### src/rtl/shift_sequencer.sv
// shift_sequencer: Moore sequencer that loads a seed then runs tick-paced shift steps; SHIFT_SEQ_LOOP_EN makes steps==0 run until stop
module shift_sequencer #(
  parameter int TICK_DIV = 4,
  parameter int STEP_W = 4
) (
  input  logic              clk,
  input  logic              clear,
  input  logic              start,
  input  logic              stop,
  input  logic              pause,
  input  logic              dir,
  input  logic [STEP_W-1:0] steps,
  output logic              mux_sel,
  output logic              reg_load,
  output logic [1:0]        shift_func,
  output logic              busy,
  output logic              done,
  output logic [STEP_W-1:0] remaining
);
  localparam int PW = $clog2(TICK_DIV);
  localparam logic [PW-1:0] TOP = PW'(TICK_DIV - 1);
  typedef enum logic [2:0] {IDLE, LOAD, WAIT, SHIFT, DONE} state_t;
  state_t state_q, state_d;
  logic [STEP_W-1:0] rem_q, rem_d;
  logic [PW-1:0] presc_q, presc_d;
  logic dir_q, dir_d, loop_q, loop_d;
  always_comb begin
    state_d = state_q;
    rem_d = rem_q;
    presc_d = presc_q;
    dir_d = dir_q;
    loop_d = loop_q;
    if (stop) state_d = IDLE;
    else case (state_q)
      IDLE: if (start) begin
        state_d = LOAD;
        dir_d = dir;
        rem_d = steps;
`ifdef SHIFT_SEQ_LOOP_EN
        loop_d = steps == '0;
`else
        loop_d = 1'b0;
`endif
      end
      LOAD: begin
        state_d = (rem_q == '0 && !loop_q) ? DONE : WAIT;
        presc_d = '0;
      end
      WAIT: if (!pause) begin
        state_d = presc_q == TOP ? SHIFT : WAIT;
        presc_d = presc_q == TOP ? '0 : presc_q + 1'b1;
      end
      SHIFT: begin
        state_d = (loop_q || rem_q != STEP_W'(1)) ? WAIT : DONE;
        rem_d = rem_q == '0 ? rem_q : rem_q - 1'b1;
      end
      DONE: state_d = IDLE;
      default: state_d = IDLE;
    endcase
  end
  always_ff @(posedge clk or posedge clear) begin
    if (clear) begin
      state_q <= IDLE;
      rem_q <= '0;
      presc_q <= '0;
      dir_q <= 1'b0;
      loop_q <= 1'b0;
    end else begin
      state_q <= state_d;
      rem_q <= rem_d;
      presc_q <= presc_d;
      dir_q <= dir_d;
      loop_q <= loop_d;
    end
  end
  assign mux_sel = state_q == WAIT || state_q == SHIFT;
  assign reg_load = state_q == LOAD || state_q == SHIFT;
  assign shift_func = state_q == SHIFT ? (dir_q ? 2'd2 : 2'd1) : 2'd0;
  assign busy = state_q != IDLE;
  assign done = state_q == DONE;
  assign remaining = rem_q;
endmodule

### config.mk
export PLATFORM = asap7
export DESIGN_NAME = shift_sequencer
export DESIGN_NICKNAME = d
export VERILOG_FILES = /design/src/rtl/shift_sequencer.sv
export SDC_FILE = /design/constraint.sdc
export NUM_CORES = 1
export LEC_CHECK = 0
export BUFFER_PORTS_ARGS = -buffer_cell BUFx2_ASAP7_75t_R
export CAP_MARGIN = 20
export CELL_PAD_IN_SITES_DETAIL_PLACEMENT = 0
export CELL_PAD_IN_SITES_GLOBAL_PLACEMENT = 1
export CORE_ASPECT_RATIO = 1.5
export CORE_UTILIZATION = 30
export CORNER = WC
export CTS_BUF_LIST = BUFx8_ASAP7_75t_R
export CTS_CLUSTER_DIAMETER = 40
export DETAILED_ROUTE_END_ITERATION = 6
export PLACE_DENSITY_LB_ADDON = 0.1
export RECOVER_POWER = 25
export SLEW_MARGIN = 15
export SYNTH_ARGS = -nofsm -noshare
export SYNTH_HDL_FRONTEND = slang
export SYNTH_SLANG_ARGS = --single-unit
### constraint.sdc
# times in ps, capacitances in fF
create_clock -name clk -period 481 [get_ports clk]
set_input_delay 96.2 -clock clk [delete_from_list [all_inputs] [get_ports clk]]
set_output_delay 96.2 -clock clk [all_outputs]
set_load 0.5 [all_outputs]
### asap7_excerpts/config.mk
# From asap7/config.mk (excerpt)
# A value set with ?= is a default, which the design's own settings replace.
export DONT_USE_CELLS          = *x1p*_ASAP7* *xp*_ASAP7*
export DONT_USE_CELLS          += SDF* ICG*
export PLACE_DENSITY ?= 0.60
export MIN_ROUTING_LAYER       ?= M2
export MIN_CLK_ROUTING_LAYER   ?= M4
export MAX_ROUTING_LAYER       ?= M7
### asap7_excerpts/tech.lef
# From asap7/lef/asap7_tech_1x_201209.lef (excerpt)
LAYER M1
  TYPE ROUTING ;
  DIRECTION VERTICAL ;
  PITCH 0.036 ;
  WIDTH 0.018 ;
END M1
LAYER M2
  TYPE ROUTING ;
  DIRECTION HORIZONTAL ;
  WIDTH 0.018 ;
  PITCH 0.045 0.036 ;
END M2
LAYER M3
  TYPE ROUTING ;
  DIRECTION VERTICAL ;
  PITCH 0.036 ;
  WIDTH 0.018 ;
END M3
LAYER M4
  TYPE ROUTING ;
  DIRECTION HORIZONTAL ;
  PITCH 0.048 ;
  WIDTH 0.024 ;
END M4
LAYER M5
  TYPE ROUTING ;
  DIRECTION VERTICAL ;
  PITCH 0.048 ;
  WIDTH 0.024 ;
END M5
LAYER M6
  TYPE ROUTING ;
  DIRECTION HORIZONTAL ;
  PITCH 0.064 ;
  WIDTH 0.032 ;
END M6
LAYER M7
  TYPE ROUTING ;
  DIRECTION VERTICAL ;
  PITCH 0.064 ;
  WIDTH 0.032 ;
  TYPE ROUTING ;
  DIRECTION VERTICAL ;
END M7
# From asap7/lef/asap7sc7p5t_28_R_1x_220121a.lef (excerpt)
SITE asap7sc7p5t
  CLASS CORE ;
  SIZE 0.054 BY 0.270 ;
END asap7sc7p5t
### asap7_excerpts/setRC.tcl
# From asap7/setRC.tcl (excerpt)
# Resistance in kohm and capacitance in fF, per um of wire. Final timing uses extracted values instead.
set_layer_rc -layer M2 -resistance 4.62311E-02 -capacitance 1.84542E-01
set_layer_rc -layer M3 -resistance 3.63251E-02 -capacitance 1.53955E-01
set_layer_rc -layer M4 -resistance 2.03083E-02 -capacitance 1.89434E-01
set_layer_rc -layer M5 -resistance 1.93005E-02 -capacitance 1.71593E-01
set_layer_rc -layer M6 -resistance 1.18619E-02 -capacitance 1.76146E-01
set_layer_rc -layer M7 -resistance 1.25311E-02 -capacitance 1.47030E-01
set_wire_rc -signal -resistance 3.23151E-02 -capacitance 1.73323E-01
set_wire_rc -clock -resistance 5.13971E-02 -capacitance 1.44549E-01
### asap7_excerpts/cells.lib
/* Excerpt of the cell library that the flow read, with its values unchanged. It holds, for a
   selection of cell families, the type with the most total area after synthesis. It also covers
   part of the worst setup path after layout. Delay tables are given for some arcs of that path, cut
   to the rows and columns near its slews and loads. Further tables are examples, with their first
   few index points only. Units and nominal conditions, the same in each file, are given once.
   Everything else is left out. */
/* asap7/lib/NLDM/asap7sc7p5t_INVBUF_RVT_SS_nldm_220122.lib.gz */
library (asap7sc7p5t_INVBUF_RVT_SS_nldm_211120) {
  delay_model : table_lookup;
  capacitive_load_unit (1,ff);
  leakage_power_unit : "1pW";
  time_unit : "1ps";
  voltage_unit : "1V";
  nom_temperature : 100;
  nom_voltage : 0.63;
  operating_conditions (PVT_0P63V_100C) {
    process : 1;
    temperature : 100;
    voltage : 0.63;
  }
  lu_table_template (delay_template_7x7_x1) {
    variable_1 : input_net_transition;
    variable_2 : total_output_net_capacitance;
  }
  cell (BUFx2_ASAP7_75t_R) {
    area : 0.0729;
    pin (Y) {
      direction : output;
      function : "A";
      timing () {
        related_pin : "A";
        timing_sense : positive_unate;
        timing_type : combinational;
        cell_rise (delay_template_7x7_x1) {
          index_1 ("10, 20");
          index_2 ("1.44, 2.88, 5.76");
          values ( \
            "26.3042, 31.6256, 41.1868", \
            "29.897, 35.1704, 44.8399" \
          );
        }
      }
    }
    pin (A) {
      direction : input;
      capacitance : 0.5065;
      rise_capacitance : 0.5065;
      fall_capacitance : 0.506375;
    }
  }
  cell (INVx1_ASAP7_75t_R) {
    area : 0.04374;
    leakage_power () {
      value : 707.158;
    }
    pin (Y) {
      direction : output;
      function : "!A";
      timing () {
        related_pin : "A";
        timing_sense : negative_unate;
        timing_type : combinational;
        cell_rise (delay_template_7x7_x1) {
          index_1 ("40, 80, 160, 320");
          index_2 ("0.72, 1.44, 2.88");
          values ( \
            "20.1677, 26.8262, 36.9058", \
            "26.7299, 36.0015, 49.924", \
            "35.0102, 47.861, 67.3146", \
            "45.5214, 63.2034, 89.6068" \
          );
        }
      }
    }
    pin (A) {
      direction : input;
      capacitance : 0.578766;
      rise_capacitance : 0.578766;
      fall_capacitance : 0.578112;
    }
  }
}
/* asap7/lib/NLDM/asap7sc7p5t_OA_RVT_SS_nldm_211120.lib.gz */
library (asap7sc7p5t_OA_RVT_SS_nldm_211120) {
  cell (OA211x2_ASAP7_75t_R) {
    area : 0.11664;
    leakage_power () {
      value : 2244.72;
    }
    pin (Y) {
      direction : output;
      function : "(A1 * B * C) + (A2 * B * C)";
    }
    pin (A1) {
      direction : input;
      capacitance : 0.452518;
      rise_capacitance : 0.450054;
      fall_capacitance : 0.452518;
    }
    pin (A2) {
      direction : input;
      capacitance : 0.481403;
      rise_capacitance : 0.481403;
      fall_capacitance : 0.480953;
    }
    pin (B) {
      direction : input;
      capacitance : 0.364942;
      rise_capacitance : 0.364942;
      fall_capacitance : 0.359935;
    }
    pin (C) {
      direction : input;
      capacitance : 0.375156;
      rise_capacitance : 0.375156;
      fall_capacitance : 0.368269;
    }
  }
}
/* asap7/lib/NLDM/asap7sc7p5t_SEQ_RVT_SS_nldm_220123.lib */
library (asap7sc7p5t_SEQ_RVT_SS_nldm_220123) {
  lu_table_template (delay_template_7x7) {
    variable_1 : input_net_transition;
    variable_2 : total_output_net_capacitance;
  }
  power_lut_template (passive_power_template_7x1) {
    variable_1 : input_transition_time;
  }
  cell (DFFASRHQNx1_ASAP7_75t_R) {
    area : 0.37908;
    leakage_power () {
      value : 4004.39;
    }
    pin (QN) {
      direction : output;
      function : "IQN";
      timing () {
        related_pin : "CLK";
        timing_sense : non_unate;
        timing_type : rising_edge;
        cell_fall (delay_template_7x7) {
          index_1 ("10, 20, 40");
          index_2 ("2.88, 5.76, 11.52");
          values ( \
            "105.75, 126.286, 158.988", \
            "109.433, 129.978, 162.66", \
            "116.347, 136.878, 169.595" \
          );
        }
      }
    }
    pin (CLK) {
      direction : input;
      capacitance : 0.433982;
      rise_capacitance : 0.433982;
      fall_capacitance : 0.433396;
      internal_power () {
        when : "(!D * !RESETN * !SETN * !QN)";
        rise_power (passive_power_template_7x1) {
          index_1 ("5, 10");
          values ( \
            "0.212268, 0.210696" \
          );
        }
      }
    }
    pin (D) {
      direction : input;
      capacitance : 0.527811;
      rise_capacitance : 0.527811;
      fall_capacitance : 0.521693;
    }
    pin (RESETN) {
      direction : input;
      capacitance : 0.704025;
      rise_capacitance : 0.704025;
      fall_capacitance : 0.701066;
    }
    pin (SETN) {
      direction : input;
      capacitance : 1.02641;
      rise_capacitance : 1.02641;
      fall_capacitance : 1.0259;
    }
    ff (IQN,IQNN) {
      clear : "!SETN";
      clocked_on : "CLK";
      next_state : "!D";
      preset : "!RESETN";
    }
  }
}
/* asap7/lib/NLDM/asap7sc7p5t_SIMPLE_RVT_SS_nldm_211120.lib.gz */
library (asap7sc7p5t_SIMPLE_RVT_SS_nldm_211120) {
  lu_table_template (delay_template_7x7_x1) {
    variable_1 : input_net_transition;
    variable_2 : total_output_net_capacitance;
  }
  power_lut_template (power_template_7x7_x1) {
    variable_1 : input_transition_time;
    variable_2 : total_output_net_capacitance;
  }
  cell (AND2x2_ASAP7_75t_R) {
    area : 0.08748;
    leakage_power () {
      value : 2258.46;
    }
    pin (Y) {
      direction : output;
      function : "(A * B)";
      internal_power () {
        related_pin : "B";
        rise_power (power_template_7x7_x1) {
          index_1 ("5, 10");
          index_2 ("1.44, 2.88, 5.76");
          values ( \
            "0.138848, 0.144898, 0.150271", \
            "0.13715, 0.142799, 0.148319" \
          );
        }
      }
    }
    pin (A) {
      direction : input;
      capacitance : 0.447496;
      rise_capacitance : 0.447496;
      fall_capacitance : 0.437154;
    }
    pin (B) {
      direction : input;
      capacitance : 0.490388;
      rise_capacitance : 0.489888;
      fall_capacitance : 0.490388;
    }
  }
  cell (AND3x1_ASAP7_75t_R) {
    area : 0.08748;
    pin (Y) {
      direction : output;
      function : "(A * B * C)";
      timing () {
        related_pin : "A";
        timing_sense : positive_unate;
        timing_type : combinational;
        cell_rise (delay_template_7x7_x1) {
          index_1 ("40, 80");
          index_2 ("1.44, 2.88, 5.76, 11.52");
          values ( \
            "48.0964, 58.3239, 77.2968, 114.34", \
            "57.2655, 67.7861, 86.8712, 123.962" \
          );
        }
      }
    }
    pin (A) {
      direction : input;
      capacitance : 0.548668;
      rise_capacitance : 0.547046;
      fall_capacitance : 0.548668;
    }
    pin (B) {
      direction : input;
      capacitance : 0.511133;
      rise_capacitance : 0.511133;
      fall_capacitance : 0.501984;
    }
    pin (C) {
      direction : input;
      capacitance : 0.510343;
      rise_capacitance : 0.510343;
      fall_capacitance : 0.499426;
    }
  }
}
Word-level counts from Yosys, hierarchy flattened

Cells that the tools add are included.

Bits in registers: 10
Bits in latches: 0
Bits in writable memories: 0
Memory bits (read-only): 0
Bits of input ports: 10
Output and inout bits: 10
Word-level logic and storage cells: 44
Memories: 0

Add/subtract/negate cells: 2
Multipliers: 0
Divide/modulo/power cells: 0
$lt $le $gt $ge: 0
Eq/ne operators: 11
Shift-type cells: 0
Muxes and demuxes: 15
Bitwise operators: 1
Reductions and logical operators: 11

Operators by type and width:

| operator              | count |
|---|---|
| $mux W3               | 5 |
| $pmux W3 S4           | 1 |
| $mux W2               | 4 |
| $mux W4               | 2 |
| $pmux W4 S2           | 1 |
| $eq A3 B2 Y1 const B  | 2 |
| $ne A2 B2 Y1 const B  | 3 |
| $ne A3 B3 Y1 const B  | 2 |
| $reduce_and A3 Y1     | 2 |
| $logic_not A4 Y1      | 1 |
| $ne A4 B1 Y1 const B  | 1 |
| $pmux W2 S2           | 1 |
| $reduce_and A4 Y1     | 1 |
| $reduce_bool A2 Y1    | 2 |
| $sub A4 B1 Y4 const B | 1 |
| $eq A3 B1 Y1 const B  | 1 |
| $eq A3 B3 Y1 const B  | 1 |
| $logic_not A3 Y1      | 1 |
| $reduce_bool A3 Y1    | 1 |
| $add A2 B1 Y2 const B | 1 |
| $eq A2 B2 Y1 const B  | 1 |
| $logic_or A1 B1 Y1    | 2 |
| $reduce_and A2 Y1     | 1 |
| $mux W1               | 1 |
| $not A1 Y1            | 1 |

Longest topological paths before layout

Depth after elaboration: 5
Gate-level depth with buffers: 5
Gate-level depth less buffers: 4

Least setup slack after synthesis

OpenSTA, ideal clock, no wires.

Path kind: reg-to-output
Start point: register state_q[0]
End point: output shift_func[0]
Arrival time: 231.3 ps
Required time: 384.8 ps
Slack: 153.5 ps
Cell stages (with the launch flop): 4
Path buffers: 0
Cell sequence: DFFASRHQNx1 INVx1 AND3x1 AND2x2

Word-level cells in the longest chain between the ends: 2

Ends and longest elaborated chain:

| item                   | RTL line | text |
|---|---|---|
| from (decl)            | 23       | `state_t state_q, state_d;` |
| from (signal assigned) | 69       | `state_q <= state_d;` |
| $eq A3 B2 Y1           | 78       | `assign shift_func = state_q == SHIFT ? (dir_q ? 2'd2 : 2'd1) : 2'd0;` |
| $mux W2                | 78       |  |
| to (decl)              | 15       | `output logic [1:0] shift_func,` |

Every way passes these cells.

Worst setup path after layout

Ends and elaborated chain as after synthesis.

The excerpt's cells in the synthesized netlist

Instances and area:

| library cell     | count | area (sq um) |
|---|---|---|
| DFFASRHQNx1      | 10    | 3.791 |
| AND2x2           | 8     | 0.700 |
| INVx1            | 13    | 0.569 |
| OA211x2          | 4     | 0.467 |
| AND3x1           | 4     | 0.350 |
| other types (20) | 46    | 4.928 |
| total            | 85    | 10.804 |

Cell delays on the worst setup path of the routed design

Loads are pin plus wire capacitance. Wire resistance can move a delay away from a plain table lookup.

Path kind: reg-to-output
Launch clock arrival: 59.5 ps

Arc by arc:

| library cell | arc       | transitions  | input wire delay (ps) | slew at the input (ps) | load (fF) | cell delay (ps) |
|---|---|---|---|---|---|---|
| DFFASRHQNx1  | CLK to QN | rise to fall | 0.0                   | 16.7                   | 5.20      | 124.0 |
| INVx1        | A to Y    | fall to rise | 1.2                   | 85.8                   | 1.25      | 34.3 |
| AND3x1       | A to Y    | rise to rise | 0.1                   | 41.2                   | 3.06      | 59.6 |
| AND2x2       | B to Y    | rise to rise | 0.6                   | 53.6                   | 0.52      | 38.7 |
| BUFx2        | A to Y    | rise to rise | 0.0                   | 13.4                   | 0.71      | 24.8 |

Arrival time: 343.0 ps
Required time: 384.8 ps
Slack: 41.8 ps

==> key figures <==
Outcome
  – Status: completed

Critical path
  – Crit path arrival time: 343 ps
  – CP peak stage delay: approximately 120 ps
  – CP Data Required Time: about 380 ps
  – CP Class: register to output port
  – Crit-path leading delay family: flip-flops
  – Worst-path fanout max: 7
  – Cell Chain, Critical Path: INVx1, AND3x1, AND2x2, BUFx2
  – Crit end category: output port
  – WP buf/inv: 2
  – CP max stage cell: DFFASRHQNx1
  – Startpoint types: register

Pwr
  – Max VDD drop: 1830 uV
  – P per Cell Area: around 7900 nW/um^2
  – LEAKAGE: between 100 and 150 nW
  – Tot Pwr: 115 uW

Timing
  – Worst slew margin: 0.568
  – RSZ-0062 raised after global routing: false
  – Final setup violation count: 0
  – Setup TNS Final: 0 ps
  – Crit share post-route: 0.913
  – FMAX: between 2 and 2.5 GHz
  – Slew Viols, Final: 0
  – Worst Skew: about 1.2 ps
  – Min Tclk post-route: 439 ps
  – Tightest Pin Transition: between 100 and 150 ps
  – Final hold violation count: 0

Synthesis
  – Syn avg cell area: 0.127 um^2
  – Post-synth top flop: DFFASRHQNx1
  – Synth warn: 1
  – Post-synth ARST share: 1.00
  – Ranking of synthesized cells by area: DFFASRHQNx1, AND2x2, AND4x1, INVx1, OA211x2
  – Synthesized flop and latch total: 10
  – Top cell type's share of synthesized area: 0.351
  – Mapped Cells: 85
  – Cell accounting for the most synthesized area: DFFASRHQNx1
  – Post-Syn Area: between 10 and 15 um^2
  – Post-synthesis sequential area ratio: 0.351
  – Post-synth cell types: 25

Routing
  – WL/cell: ~1.5 um
  – M4 WL post-DR: 15 um
  – Detail Route Antenna Nets: 0
  – Vias: 870
  – Vias per inst: slightly above 5
  – WL M3: between 100 and 150 um
  – Routed wire length: 250 um
  – Wire length on M2: just over 90 um
  – TritonRoute pass-1 iters: 2
  – # DRC: 0
  – DRT iter0 DRCs: 5

Clock tree
  – Cts bufs inserted: 3
  – Clock Tree Buf Depth: 2
  – Clock Latency Late Sink: ~60 ps
  – Post-CTS Setup Inserts: 0
  – Sink Count: 10
  – Post-CTS Hold Fix Bufs: 0
  – CTS clk-pin slew, worst paths: 17 ps
  – Root Buffer: BUFx8
  – H-Tree Level Count: 1
  – CTS resizes: 0
  – CTS tree: done

Layout
  – Diode count: 0
  – Share of layout cells above drive strength 1: 0.402
  – NumNets Final: about 130
  – Final Cell Area: approximately 15 um^2
  – Layout area overhead: 35.4%

Placed design
  – Detailed placement HPWL: ~210 um
  – Cell area after placement: between 10 and 15 um^2
  – GP Congestion: 0.494
  – Port buffer count: 19

Floorplan
  – CORE AREA: between 30 and 40 um^2
  – I/O pin total: 20
  – Die width: slightly below 7 um
  – Die area: roughly 64 um^2
  – Row count: 26
  – Die Y: just over 9 um
  – Initial Utilization: 0.317

Flow run
  – Max cap viols: 0

Hold path
  – HP Class: input pin to register

Global route
  – First-pass GRT wire length: about 400 um
  – Total gr overflow: 0
  – Largest net degree at the start of global routing: 11
  – GRT Util Overall: 0.0496
  – Vias in the first global route: around 850
[path summary, 6_finish.rpt]
path,from,to,slack [ps],cells past startpoint
min in group asynchronous,clear,dir_q,70,2
worst min-delay path,dir,dir_q,67,3
worst max register to register,state_q[0],remaining[3],110,5
worst min register to register,dir_q,dir_q,95,1
max in group asynchronous,clear,state_q[1],383,2
worst max-delay path,state_q[0],shift_func[0],42,4
[cells in the final DEF (no fill, tap or decap), types with 3 or more instances in the layout]
master | synthesis | routed
OR3x1 | 3 | 3
INVx1 | 13 | 13
OA22x2 | 3 | 3
AO21x1 | 5 | 5
NAND2x1 | 5 | 5
OA211x2 | 4 | 4
BUFx2 | 0 | 23
BUFx8 | 0 | 4
AND2x2 | 8 | 8
DFFASRHQNx1 | 10 | 10
OAI22x1 | 3 | 3
AND3x1 | 4 | 4
TIEHIx1 | 1 | 10
NOR2x1 | 4 | 4
AND4x1 | 6 | 6
[synth_stat cells, types with 3 or more instances]
cell / n
INVx1: 13
DFFASRHQNx1: 10
AND2x2: 8
AND4x1: 6
AO21x1: 5
NAND2x1: 5
AND3x1: 4
NOR2x1: 4
OA211x2: 4
OA22x2: 3
OAI22x1: 3
OR3x1: 3
[metal layers]
| metal | global-route usage | vias to the layer above | part of all wire |
|---|---|---|---|
| M4 | 0.0196 | 14 | 0.060 |
| M2 | 0.0982 | 473 | 0.37 |
| M7 | 0 | - | 0 |
| M3 | 0.101 | 33 | 0.51 |
| M1 | - | 350 | - |
| M6 | 0 | 0 | 0 |
| M5 | 0.0219 | 0 | 0.052 |
[registers in the layout, summed over array words and instances, names as in the netlist]
signal     count
presc_q        2
dir_q          1
remaining      4
state_q        3
[report_power, final]
| group | internal (mW) | leakage [nW] | switching [mW] | total [mW] |
|---|---|---|---|---|
| clock network | 0.0219 | 13.2 | 0.00731 | 0.0293 |
| logic | 0.0266 | 109 | 0.0214 | 0.0481 |
| registers | 0.0263 | 22.1 | 0.0117 | 0.0381 |
| total | 0.0749 | 145 | 0.0405 | 0.115 |
[tightest hold or removal path, stage by stage]
cell and delay [ps]:
BUFx2 24, NOR2x1 16, AOI21x1 12
[through the flow]
step           utilization  std cells  worst slack [ps]  hold slack [ps]
6_report             0.429        169              41.8             67.4
5_1_grt              0.429        169              28.5             67.6
4_1_cts              0.429        169              40.4             66.7
3_5_place_dp         0.408        165               109             96.1
3_3_place_gp         0.408        165               107             92.9
2_1_floorplan            -         94               153             88.3
[area by class of cell]
| class | count | area, um^2 |
|---|---|---|
| tie cells | 10 | 0.437 |
| multi-input cells | 56 | 5.88 |
| fillers | 208 | 19.5 |
| clock buffers | 4 | 0.700 |
| inverters | 14 | 0.627 |
| repair buffers | 23 | 1.68 |
| flip-flops and latches | 10 | 3.79 |
| well taps | 52 | 1.52 |
[cells by family (layout without fill, tap and decap cells)]
logic type | Yosys count | count (layout) | synth area share
and+or+nand+nor | 35 | 35 | 0.301
other | 1 | 10 | 0.00405
xor gates and xnor gates | 1 | 1 | 0.0148
buffers and inverters | 18 | 41 | 0.101
DFF | 10 | 10 | 0.351
AOI/OAI and AO/OA | 20 | 20 | 0.228
Note: power is estimated with default switching activity, not from simulation.
